`src/rtl/audio_pkg.sv`:
```
// Shared audio-path constants, sample type and I2S slot classification helper.
package audio_pkg;

    localparam int PCM_W                = 16;
    localparam int I2S_SLOT_BITS        = 32;
    localparam int I2S_FRAME_BITS       = 64;
    localparam int I2S_BCLK_DIV_DEFAULT = 20;

    typedef logic signed [PCM_W-1:0] pcm_sample_t;

    typedef enum logic [1:0] {
        SLOT_PAD   = 2'd0,
        SLOT_LEFT  = 2'd1,
        SLOT_RIGHT = 2'd2
    } slot_kind_t;

    // Position b within a 64-bit frame carries a sample bit when its slot
    // offset (b mod 32) lies in 1..w; the upper half of the frame is right.
    function automatic slot_kind_t slot_kind(input logic [5:0] b, input int unsigned w);
        logic [4:0] pos;
        pos = b[4:0];
        if ((pos != 5'd0) && (32'(pos) <= w)) begin
            return b[5] ? SLOT_RIGHT : SLOT_LEFT;
        end
        return SLOT_PAD;
    endfunction

endpackage

```
`src/rtl/pcm_i2s_tx_if.sv`:
```
// PCM sample bus from the decimators into the I2S transmitter.
interface pcm_i2s_tx_if
    import audio_pkg::*;
#(
    parameter int W = PCM_W
);
    logic                pcm_valid;
    logic signed [W-1:0] pcm_left;
    logic signed [W-1:0] pcm_right;

    modport master (
        output pcm_valid,
        output pcm_left,
        output pcm_right
    );

    modport slave (
        input pcm_valid,
        input pcm_left,
        input pcm_right
    );
endinterface

```
`src/rtl/i2s_bclk_gen.sv`:
```
// I2S bit-clock divider: bclk register plus one-cycle rise/fall strobes that
// coincide with the clk edge on which bclk toggles.
module i2s_bclk_gen #(
    parameter int BCLK_DIV = 20
) (
    input  logic clk,
    input  logic rst,
    output logic bclk,
    output logic bclk_rise,
    output logic bclk_fall
);
    localparam int DW = (BCLK_DIV > 1) ? $clog2(BCLK_DIV) : 1;
    localparam logic [DW-1:0] TC = DW'(BCLK_DIV - 1);

    logic [DW-1:0] div_cnt;
    logic          tc;

    assign tc        = (div_cnt == TC);
    assign bclk_rise = tc & ~bclk;
    assign bclk_fall = tc & bclk;

    always_ff @(posedge clk) begin
        if (rst) begin
            div_cnt <= '0;
            bclk    <= 1'b0;
        end else if (tc) begin
            div_cnt <= '0;
            bclk    <= ~bclk;
        end else begin
            div_cnt <= div_cnt + DW'(1);
        end
    end

endmodule

```
`src/rtl/pcm_i2s_tx.sv`:
```
// Stereo Philips-I2S transmitter with one-sample double buffering.
// Define I2S_TX_STATUS_EN to implement the sticky underrun/overrun flags.
module pcm_i2s_tx
    import audio_pkg::*;
#(
    parameter int W        = PCM_W,
    parameter int BCLK_DIV = I2S_BCLK_DIV_DEFAULT
) (
    input  logic        clk,
    input  logic        rst,
    pcm_i2s_tx_if.slave pcm,
    output logic        bclk,
    output logic        lrclk,
    output logic        sdata,
    output logic        frame_start,
    output logic        underrun,
    output logic        overrun
);
    localparam int CW = $clog2(I2S_FRAME_BITS);

    logic                bclk_rise;
    logic                bclk_fall;
    logic [CW-1:0]       bit_cnt;
    logic [CW-1:0]       b_next;
    logic                load;
    logic                next_bit;
    logic                next_bit_d;
    logic signed [W-1:0] stage_l;
    logic signed [W-1:0] stage_r;
    logic signed [W-1:0] shift_l;
    logic signed [W-1:0] shift_r;
    logic [W-1:0]        sel_l;
    logic [W-1:0]        sel_r;
    logic [4:0]          bit_idx;
    slot_kind_t          kind;

    i2s_bclk_gen #(
        .BCLK_DIV (BCLK_DIV)
    ) u_bclk_gen (
        .clk       (clk),
        .rst       (rst),
        .bclk      (bclk),
        .bclk_rise (bclk_rise),
        .bclk_fall (bclk_fall)
    );

    // The bit for the next slot is picked on the preceding rise and only
    // registered onto sdata at the fall; the shifter never changes in between
    // except at a load, whose slot is always padding.
    always_comb begin
        b_next     = bit_cnt + CW'(1);
        load       = bclk_fall && (b_next == '0);
        kind       = slot_kind(b_next, W);
        bit_idx    = 5'(W) - b_next[4:0];
        sel_l      = shift_l >> bit_idx;
        sel_r      = shift_r >> bit_idx;
        next_bit_d = 1'b0;
        case (kind)
            SLOT_LEFT:  next_bit_d = sel_l[0];
            SLOT_RIGHT: next_bit_d = sel_r[0];
            default:    next_bit_d = 1'b0;
        endcase
    end

    always_ff @(posedge clk) begin
        if (rst) begin
            bit_cnt     <= '1;
            lrclk       <= 1'b1;
            sdata       <= 1'b0;
            frame_start <= 1'b0;
            next_bit    <= 1'b0;
            stage_l     <= '0;
            stage_r     <= '0;
            shift_l     <= '0;
            shift_r     <= '0;
        end else begin
            frame_start <= load;
            if (bclk_rise) begin
                next_bit <= next_bit_d;
            end
            if (bclk_fall) begin
                bit_cnt <= b_next;
                lrclk   <= (int'(b_next) >= I2S_SLOT_BITS);
                sdata   <= next_bit;
            end
            // Without a fresh sample the staging registers still hold the last
            // loaded pair, so an unconditional load resends the previous frame.
            if (load) begin
                shift_l <= stage_l;
                shift_r <= stage_r;
            end
            if (pcm.pcm_valid) begin
                stage_l <= pcm.pcm_left;
                stage_r <= pcm.pcm_right;
            end
        end
    end

`ifdef I2S_TX_STATUS_EN
    logic staged;

    always_ff @(posedge clk) begin
        if (rst) begin
            staged   <= 1'b0;
            underrun <= 1'b0;
            overrun  <= 1'b0;
        end else begin
            if (pcm.pcm_valid) begin
                staged <= 1'b1;
            end else if (load) begin
                staged <= 1'b0;
            end
            if (load && !staged) begin
                underrun <= 1'b1;
            end
            if (pcm.pcm_valid && staged && !load) begin
                overrun <= 1'b1;
            end
        end
    end
`else
    assign underrun = 1'b0;
    assign overrun  = 1'b0;
`endif

endmodule

```
`src/flat_wrapper.sv`:
```
// flat-port wrapper written by rule: the top's interface ports become plain ports
module pcm_i2s_tx_flat import audio_pkg::*;
#(
    parameter int W        = PCM_W,
    parameter int BCLK_DIV = I2S_BCLK_DIV_DEFAULT
)
  (clk, rst, bclk, lrclk, sdata, frame_start, underrun, overrun, pcm_pcm_valid, pcm_pcm_left, pcm_pcm_right);
  pcm_i2s_tx_if #(.W(W)) pcm_i ();
  input  logic clk;
  input  logic rst;
  output logic bclk;
  output logic lrclk;
  output logic sdata;
  output logic frame_start;
  output logic underrun;
  output logic overrun;
  input wire logic [$bits(pcm_i.pcm_valid)-1:0] pcm_pcm_valid;
  input wire logic [$bits(pcm_i.pcm_left)-1:0] pcm_pcm_left;
  input wire logic [$bits(pcm_i.pcm_right)-1:0] pcm_pcm_right;
  assign pcm_i.pcm_valid = pcm_pcm_valid;
  assign pcm_i.pcm_left = pcm_pcm_left;
  assign pcm_i.pcm_right = pcm_pcm_right;
  pcm_i2s_tx #(.W(W), .BCLK_DIV(BCLK_DIV)) u_core (.clk(clk), .rst(rst), .pcm(pcm_i), .bclk(bclk), .lrclk(lrclk), .sdata(sdata), .frame_start(frame_start), .underrun(underrun), .overrun(overrun));
endmodule
```
`config.mk`:
```
export PLATFORM = ihp-sg13g2
export DESIGN_NAME = pcm_i2s_tx_flat
export DESIGN_NICKNAME = d
export VERILOG_FILES = /design/src/rtl/audio_pkg.sv /design/src/rtl/pcm_i2s_tx_if.sv /design/src/rtl/i2s_bclk_gen.sv /design/src/rtl/pcm_i2s_tx.sv /design/src/flat_wrapper.sv
export SDC_FILE = /design/constraint.sdc
export NUM_CORES = 1
export LEC_CHECK = 0
export BUFFER_PORTS_ARGS = -buffer_cell sg13g2_buf_2
export CAP_MARGIN = 5
export CORE_MARGIN = 20
export CORE_UTILIZATION = 50
export DETAILED_ROUTE_END_ITERATION = 6
export PLACE_DENSITY = 0.71
export SLEW_MARGIN = 20
export SYNTH_ARGS = -nofsm -noshare
export SYNTH_HDL_FRONTEND = slang
export SYNTH_SLANG_ARGS = --single-unit
```
`constraint.sdc`:
```
create_clock -name clk -period 3.9 [get_ports clk]
set_clock_uncertainty 0.1 [all_clocks]
set_input_delay 0.39 -clock clk [delete_from_list [all_inputs] [get_ports clk]]
set_output_delay 0.39 -clock clk [all_outputs]
set_load 0.01 [all_outputs]
```
==> flow_summary.json, run 1 <==
{
  "dieHeight_um": 159,
  "seq_area_frac_synth": 0.545,
  "cp_max_fo": 8,
  "vias_per_cell": 5.26,
  "crit_arrival_ns": 2.02,
  "dieArea_mm2": 0.0253,
  "synth_area_leaders": "dfrbpq_1, nand2_1, a21oi_2",
  "synth_seq_cells": 79,
  "metal4WireLength_um": 145,
  "initial_core_util": 0.528,
  "synth.avg_cell_area_um2": 18.6,
  "setup_tns_ns": 0,
  "n_tap_cell": 0,
  "syn_inst": 382,
  "hold_violations": 0,
  "hpwl_mm": 8.28,
  "status": "finished with violations",
  "dpl_cell_area_mm2": 0.00787,
  "worstMarginPinSlew_ns": 0.452,
  "post_cts_resized": 0,
  "metal2_length_mm": 6.01,
  "p_per_area_mw_per_mm2": 203,
  "grt_pass1_vias": 2920,
  "maxSlewViolCount": 0,
  "wirelength_mm": 10.6,
  "cp-end-kind": "flip-flop",
  "grt_max_degree": 17,
  "coreArea_mm2": 0.0134,
  "drtAntennaViolNets": 0,
  "grt_use_total": 0.0597,
  "num_vias": 2739,
  "startpoint_type": "flip-flop",
  "area_growth_pct": 16.6,
  "numCtsBuffers": 17,
  "clk_path_buf_depth": 2,
  "fanout_violations": 1,
  "place.gp.congestion": 0.498,
  "drive_gt1_frac": 0.223,
  "h-tree-depth": 4,
  "yosys.area.top_type": "dfrbpq_1",
  "max_freq_mhz": 524,
  "cp.required_ns": 4.01,
  "diodes": 0,
  "final_nets": 557,
  "insertion_delay_ns": 0.33,
  "dp_slack_ns": 2.01,
  "ctsHoldBuffers": 0,
  "rsz0062_at_grt": "false",
  "yosysUniqueCellTypes": 36,
  "hold_class": "in2reg",
  "route.detailed.drc": 0,
  "syn_area_mm2": 0.00710,
  "critPathKind": "reg2reg",
  "irDropWorstVdd_uv": 1970,
  "drt-initial-drc-count": 160,
  "dpl.cell_count": 503,
  "post-route-period-util": 0.489,
  "max_slew_margin": 0.820,
  "drt-wirelength-per-cell_um": 20.3,
  "drv_cap": 0,
  "grt_pass1_wl_mm": 17.5,
  "ios": 41,
  "yosys.area.top_type_share": 0.545,
  "die_w_um": 159,
  "fin_crit_ns": 1.91,
  "root_buffer": "buf_4",
  "fin_cells": 521,
  "yosysWarnings": 1,
  "cts_setup_buffers": 0,
  "rows": 30,
  "fin_area_mm2": 0.00827,
  "port_buffers": 38,
  "violations": "max-fanout violations",
  "antenna_found_initial": 0,
  "leakage_nw": 363,
  "cts.sinks": 79,
  "routed-wl-metal3_mm": 4.42,
  "setup_viol_count_final": 0,
  "cts_tree": "done",
  "overflow": 0,
  "fin_ws_ns": 1.99,
  "first_pass_iters": 4,
  "clk_pin_slew_ns": 0.03
}
sequential cells by signal (all words and copies together), names as in the netlist, 5 cells and up:
signal,count
u_core.bit_cnt,6
u_core.shift_l,16
u_core.shift_r,16
u_core.stage_l,16
u_core.stage_r,16
u_core.u_bclk_gen.div_cnt,5
final timing paths:
kind | startpoint | end | slack [ns] | cells after the start
setup reg to reg | u_core.u_bclk_gen.div_cnt[0] | u_core.shift_r[15] | 1.99 | 7
setup / recovery | u_core.u_bclk_gen.div_cnt[0] | u_core.shift_r[15] | 1.99 | 7
hold / removal | rst | u_core.shift_l[14] | 0.13 | 2
hold reg to reg | u_core.stage_l[11] | u_core.shift_l[11] | 0.20 | 2
cell type report:
| type | count | area (µm²) |
|---|---|---|
| clock buffer | 17 | 392 |
| clock inverter | 1 | 5.44 |
| fill | 700 | 5170 |
| inverter | 6 | 32.7 |
| multi-input combinational | 267 | 2810 |
| sequential | 79 | 3870 |
| tie | 81 | 588 |
| timing repair buffer | 70 | 577 |
stage by stage:
| stage | utilization | hold slack (ns) | total power, mW |
|---|---|---|---|
| finish | 0.615 | 0.130 | 1.68 |
| global route | 0.615 | 0.103 | 1.74 |
| CTS | 0.615 | 0.117 | 1.70 |
| detailed placement | 0.586 | 0.188 | 1.19 |
| global placement | 0.586 | 0.188 | 1.18 |
| floorplan | - | 0.171 | 1.16 |
cells in the final DEF (no fill, tap or decap), drive strengths merged, types with 4 or more instances in the layout:
cell type  count
a21oi         69
a221oi         6
buf           87
dfrbpq        79
inv            7
mux2           6
mux4           5
nand2        106
nand2b        36
nor2           4
o21ai          5
tiehi         79
xnor2          4
Yosys cell counts:
master     n
a21o_1     2
mux4_1     5
buf_4      5
nor4_2     1
nor2b_1    3
buf_2      1
nor3_1     3
nand3b_1   1
nand2b_2   1
or2_1      2
nand3_1    2
a22oi_1    2
inv_1      6
or3_2      1
xor2_1     2
buf_16     3
mux2_1     6
tielo      1
and4_1     2
nand2b_1  35
buf_8      1
a21oi_2   29
nand2_1   77
buf_1     18
a21oi_1   40
a221oi_1   6
and2_1     2
nand4_1    1
nand2_2   29
xnor2_1    4
nor2_1     4
dfrbpq_1  79
and3_1     1
tiehi      1
nor4_1     1
o21ai_1    5
critical path: stages, from the launching register on:
cell and delay, ns:
dfrbpq_1 0.24, nand3_1 0.15, nor4_2 0.26, and4_1 0.31, buf_1 0.27, buf_1 0.27
nand2_2 0.11, a21oi_2 0.07
cell families after synthesis:
kind of cell    count (synthesis)  share of synthesized area
mux                            11                     0.0422
xor+xnor                        6                     0.0123
simple gates                  166                      0.205
flops                          79                      0.545
buf+inv                        34                     0.0570
other cells                     2                    0.00205
compound gates                 84                      0.136
routing by layer:
| metal | vias up | global-route usage | share of wire |
|---|---|---|---|
| Metal1 | 1543 | - | - |
| Metal3 | 24 | 0.0920 | 0.42 |
| Metal5 | - | 0 | 0 |
| Metal2 | 1172 | 0.153 | 0.57 |
| Metal4 | 0 | 0.000890 | 0.014 |
power breakdown:
group          switching (mW)  internal (mW)
combinational          0.0330         0.0241
sequential            0.00937           1.11
clock                   0.197          0.309
(Power assumes the default switching activity.)
==> run 2, diff against run 1 <==
--- a/config.mk
+++ b/config.mk
@@ -10,7 +10,7 @@
 export CORE_MARGIN = 20
 export CORE_UTILIZATION = 50
 export DETAILED_ROUTE_END_ITERATION = 6
-export PLACE_DENSITY = 0.71
+export PLACE_DENSITY = 0.74
 export SLEW_MARGIN = 20
 export SYNTH_ARGS = -nofsm -noshare
 export SYNTH_HDL_FRONTEND = slang
==> constraint.sdc (replaced) <==
create_clock -name clk -period 1.65 [get_ports clk]
set_clock_uncertainty 0.1 [all_clocks]
set_input_delay 0.165 -clock clk [delete_from_list [all_inputs] [get_ports clk]]
set_output_delay 0.165 -clock clk [all_outputs]
set_load 0.01 [all_outputs]
==> run 2 against run 1 <==
  * The flow still finishes with violations (max-fanout violations)
  * Combinational power rose to 3.4 times the previous value
  * Clock power rose by 140%
  * Sequential power rose by 140%
  * Worst setup slack got worse by 1.9 ns
  * Global-route usage rose by 0.52 points
  * Critical endpoint is now u_core.next_bit
  * Largest cell class unchanged
==> flow_summary.json, run 2 (synthesized netlist as in run 1, its figures left out) <==
{
  "status": "finished with violations",
  "violations": "max-fanout violations",
  "drv_cap": 0,
  "grt_pass1_vias": 3115,
  "hpwl_mm": 8.52,
  "irDropWorstVdd_uv": 6520,
  "hold_violations": 0,
  "grt_max_degree": 17,
  "hold_class": "in2reg",
  "post-route-period-util": 0.916,
  "startpoint_type": "flip-flop",
  "hold_slack_ns": 0.0785,
  "first_pass_iters": 4,
  "crit_path_start": "u_core.bit_cnt[5]",
  "die_w_um": 159,
  "root_buffer": "buf_4",
  "metal2_length_mm": 6.70,
  "clk_path_buf_depth": 2,
  "p_per_area_mw_per_mm2": 451,
  "wirelength_mm": 11.6,
  "dieHeight_um": 159,
  "n_tap_cell": 0,
  "h-tree-depth": 4,
  "fin_crit_ns": 1.51,
  "max_slew_margin": 0.893,
  "cts_setup_buffers": 0,
  "rows": 30,
  "numCtsBuffers": 17,
  "rsz0062_at_grt": "false",
  "vias_per_cell": 5.17,
  "ios": 41,
  "worstMarginPinSlew_ns": 0.269,
  "coreArea_mm2": 0.0134,
  "overflow": 0,
  "num_vias": 2953,
  "crit_arrival_ns": 1.63,
  "rrSetupSlack_ns": 0.14,
  "insertion_delay_ns": 0.34,
  "maxSlewViolCount": 0,
  "leakage_nw": 333,
  "route.detailed.drc": 0,
  "nFillCells": 646,
  "cp.required_ns": 1.77,
  "setup_viol_count_final": 0,
  "cp-end-kind": "flip-flop",
  "fanout_violations": 1,
  "min_from": "pcm_pcm_valid",
  "r2r_cells": 6,
  "drt-initial-drc-count": 126,
  "routed-wl-metal3_mm": 4.62,
  "cts_tree": "done",
  "area_growth_pct": 26.3,
  "diodes": 0,
  "grt_use_total": 0.0650,
  "drive_gt1_frac": 0.214,
  "final_nets": 607,
  "r2r-start": "u_core.bit_cnt[5]",
  "clk_pin_slew_ns": 0.03,
  "grt_pass1_wl_mm": 19.0,
  "antenna_found_initial": 0,
  "holdPathStages": 4,
  "cts.sinks": 79,
  "critPathKind": "reg2reg",
  "timing.rr.end": "u_core.next_bit",
  "dieArea_mm2": 0.0253,
  "initial_core_util": 0.528,
  "port_buffers": 38,
  "hold_end": "u_core.stage_r[7]",
  "finalPower_mw": 4.04,
  "place.gp.congestion": 0.493,
  "metal4WireLength_um": 278,
  "drtAntennaViolNets": 0,
  "setup_tns_ns": 0,
  "drt-wirelength-per-cell_um": 20.3,
  "cp_max_fo": 8,
  "max_freq_mhz": 661,
  "final_cell_mix": "dfrbpq_1, tiehi, nand2_1, buf_2, buf_1"
}
-- run 2: cell types whose count changed in the layout (fill, tap and decap cells not counted) --
cell	before	now
buf_2	38	44
buf_1	32	41
dlygate4sd3_1	0	35
-- run 2: worst max path at each step --
stage                               to  slack, ns
floorplan              u_core.next_bit       0.32
global placement     u_core.shift_l[4]       0.18
detailed placement  u_core.shift_l[11]       0.12
CTS                 u_core.shift_l[11]       0.11
global route        u_core.shift_l[11]      0.004
finish                 u_core.next_bit       0.14
-- run 2: per-layer routing --
metal,global-route usage,up-vias,share of wire
Metal1,-,1644,-
Metal2,0.172,1262,0.58
Metal3,0.0962,47,0.40
Metal4,0.000890,0,0.024
Metal5,0,-,0
-- run 2: cell type report --
type	count	area, µm²	area share
Inverter	6	32.7	0.00364
Sequential cell	79	3870	0.432
Timing Repair Buffer	120	1270	0.141
Clock inverter	1	5.44	0.000607
Tie cell	81	588	0.0656
Clock buffer	17	392	0.0437
Multi-Input combinational cell	267	2810	0.313
-- run 2: worst max-delay path: stages (launching register included) --
cell	delay, ns
dfrbpq_1	0.22
nor2b_1	0.12
buf_1	0.22
mux2_1	0.22
a221oi_1	0.23
a221oi_1	0.14
a21o_1	0.14
-- run 2: where the power goes --
group	internal [mW]	switching, mW	total [mW]
registers	2.62	0.0210	2.64
logic	0.104	0.0898	0.193
clock network	0.732	0.473	1.21
-- run 2: repair_timing --
action / 4_1_cts / 5_1_grt
hold buffers: 35 / 0
hold endpoints to repair: 32 / 0
setup endpoints to repair: 0 / 17
gates resized for setup: 0 / 1
-- run 2: per-stage QoR --
| stage | cells | setup slack [ns] | utilization | instance area [µm²] |
|---|---|---|---|---|
| after floorplan | 461 | 0.325 | - | 7670 |
| after global placement | 518 | 0.182 | 0.594 | 7990 |
| after CTS | 571 | 0.106 | 0.667 | 8960 |
| after detailed placement | 518 | 0.116 | 0.594 | 7990 |
| final | 571 | 0.138 | 0.667 | 8960 |
| after global routing | 571 | 0.00432 | 0.667 | 8960 |
==> run 3, diff against run 2 <==
--- a/config.mk
+++ b/config.mk
@@ -7,10 +7,11 @@
 export LEC_CHECK = 0
 export BUFFER_PORTS_ARGS = -buffer_cell sg13g2_buf_2
 export CAP_MARGIN = 5
-export CORE_MARGIN = 20
+export CORE_MARGIN = 22
 export CORE_UTILIZATION = 50
+export CTS_CLUSTER_SIZE = 5
 export DETAILED_ROUTE_END_ITERATION = 6
-export PLACE_DENSITY = 0.74
+export PLACE_DENSITY = 0.71
 export SLEW_MARGIN = 20
 export SYNTH_ARGS = -nofsm -noshare
 export SYNTH_HDL_FRONTEND = slang
==> constraint.sdc (replaced) <==
create_clock -name clk -period 1.9 [get_ports clk]
set_clock_uncertainty 0.1 [all_clocks]
set_input_delay 0.19 -clock clk [delete_from_list [all_inputs] [get_ports clk]]
set_output_delay 0.19 -clock clk [all_outputs]
set_load 0.01 [all_outputs]
==> run 3 against run 2 <==
  * The run still ends with max-fanout violations unresolved
  * Largest power group unchanged
  * Die area increased by 5.1%
  * Combinational power decreased by 15%
  * Utilization decreased by 2.7 points
  * Via count decreased by 1.4%
  * Fmax decreased by 7.9%
  * Register-to-register slack improved by 0.12 ns
  * Global-route usage decreased by 0.19 points
  * Clock power decreased by 14%
  * Count of clock-buffer cells in the layout unchanged
  * Worst hold slack improved by 0.00074 ns
==> flow_summary.json, run 3 (synthesized netlist as in run 1, its figures left out) <==
{
  "hpwl_mm": 8.51,
  "h-tree-depth": 4,
  "setup_viol_count_final": 0,
  "cts.sinks": 79,
  "fin_crit_ns": 1.64,
  "clk_path_buf_depth": 2,
  "place.gp.congestion": 0.495,
  "diodes": 0,
  "metal2_length_mm": 6.65,
  "coreArea_mm2": 0.0139,
  "drt-initial-drc-count": 97,
  "rows": 31,
  "setup_tns_ns": 0,
  "drt-wirelength-per-cell_um": 20.3,
  "violations": "max-fanout violations",
  "max_freq_mhz": 610,
  "area_growth_pct": 25.7,
  "root_buffer": "buf_4",
  "fanout_violations": 1,
  "wirelength_mm": 11.4,
  "cts_tree": "done",
  "grt_use_total": 0.0631,
  "post_cts_resized": 0,
  "worstMarginPinSlew_ns": 0.261,
  "cp.required_ns": 2.01,
  "final_cell_mix": "dfrbpq_1, tiehi, nand2_1, buf_2, a21oi_1",
  "critPathKind": "reg2reg",
  "port_buffers": 38,
  "hold_violations": 0,
  "die_w_um": 163,
  "drive_gt1_frac": 0.216,
  "num_vias": 2911,
  "rsz0062_at_grt": "false",
  "drtAntennaViolNets": 0,
  "numCtsBuffers": 17,
  "post-route-period-util": 0.863,
  "vias_per_cell": 5.19,
  "cp-end-kind": "flip-flop",
  "fin_util": 0.639,
  "insertion_delay_ns": 0.33,
  "status": "finished with violations",
  "grt_max_degree": 17,
  "nFillCells": 709,
  "antenna_found_initial": 0,
  "route.detailed.drc": 0,
  "crit_arrival_ns": 1.75,
  "first_pass_iters": 4,
  "clk_pin_slew_ns": 0.03,
  "leakage_nw": 366,
  "dieHeight_um": 163,
  "final_nets": 597,
  "initial_core_util": 0.509,
  "cp_max_fo": 8,
  "routed-wl-metal3_mm": 4.55,
  "startpoint_type": "flip-flop",
  "finalPower_mw": 3.50,
  "n_tap_cell": 0,
  "overflow": 0,
  "ios": 41,
  "max_slew_margin": 0.896,
  "dieArea_mm2": 0.0266,
  "metal4WireLength_um": 198,
  "maxSlewViolCount": 0,
  "grt_pass1_wl_mm": 19.1,
  "irDropWorstVdd_uv": 5110,
  "grt_pass1_vias": 3088,
  "p_per_area_mw_per_mm2": 392,
  "hold_class": "in2reg",
  "drv_cap": 0
}
## run 3: changes by cell type in the layout (fill, tap and decap cells not counted)
cell,previous run,this run
buf_8,16,18
buf_2,44,41
buf_1,41,32
## run 3: cell type report
class | count | area, µm² | share of cell area
Clock buffer | 17 | 392 | 0.0439
Clock inverter | 1 | 5.44 | 0.000610
Inverter | 6 | 32.7 | 0.00366
Multi-Input combinational cell | 267 | 2810 | 0.315
Sequential cell | 79 | 3870 | 0.434
Tie cell | 81 | 588 | 0.0659
Timing Repair Buffer | 110 | 1220 | 0.137
## run 3: stage by stage
step / instance area [µm²] / worst slack, ns / std cells / hold slack [ns]
2_1_floorplan: 7670 / 0.575 / 461 / 0.171
3_3_place_gp: 7950 / 0.356 / 508 / 0.186
3_5_place_dp: 7950 / 0.284 / 508 / 0.192
4_1_cts: 8920 / 0.265 / 561 / 0.0710
5_1_grt: 8920 / 0.134 / 561 / 0.0830
6_report: 8920 / 0.259 / 561 / 0.0792
## run 3: path summary, 6_finish.rpt
path                            cells after the start                          from  slack (ns)                            to
worst max-delay path                                7  u_core.u_bclk_gen.div_cnt[0]        0.26             u_core.shift_r[1]
worst min-delay path                                3                           rst        0.08  u_core.u_bclk_gen.div_cnt[0]
worst max register to register                      7  u_core.u_bclk_gen.div_cnt[0]        0.26             u_core.shift_r[1]
worst min register to register                      2             u_core.stage_l[3]        0.20             u_core.shift_l[3]
## run 3: where the power goes
part / switching, mW / internal (mW) / total [mW]
clock network: 0.402 / 0.635 / 1.04
logic: 0.0759 / 0.0880 / 0.164
registers: 0.0192 / 2.28 / 2.30
total: 0.498 / 3.00 / 3.50
## run 3: routing by layer
metal	track usage	part of all wire	up-vias
Metal1	-	-	1628
Metal2	0.170	0.58	1242
Metal5	0	0	-
Metal3	0.0921	0.40	41
Metal4	0	0.017	0
## run 3: worst max-delay path, cell delays in order, from the launching register on
cell      delay (ns)
dfrbpq_1        0.24
nand3_1         0.15
nor4_2          0.25
and4_1          0.39
buf_8           0.16
buf_1           0.10
nand2_2         0.06
a21oi_2         0.06
## run 3: timing repair
item                      in CTS  in global routing
hold buffers                  35                  0
hold endpoints to repair      32                  0
setup buffers                  0                  0
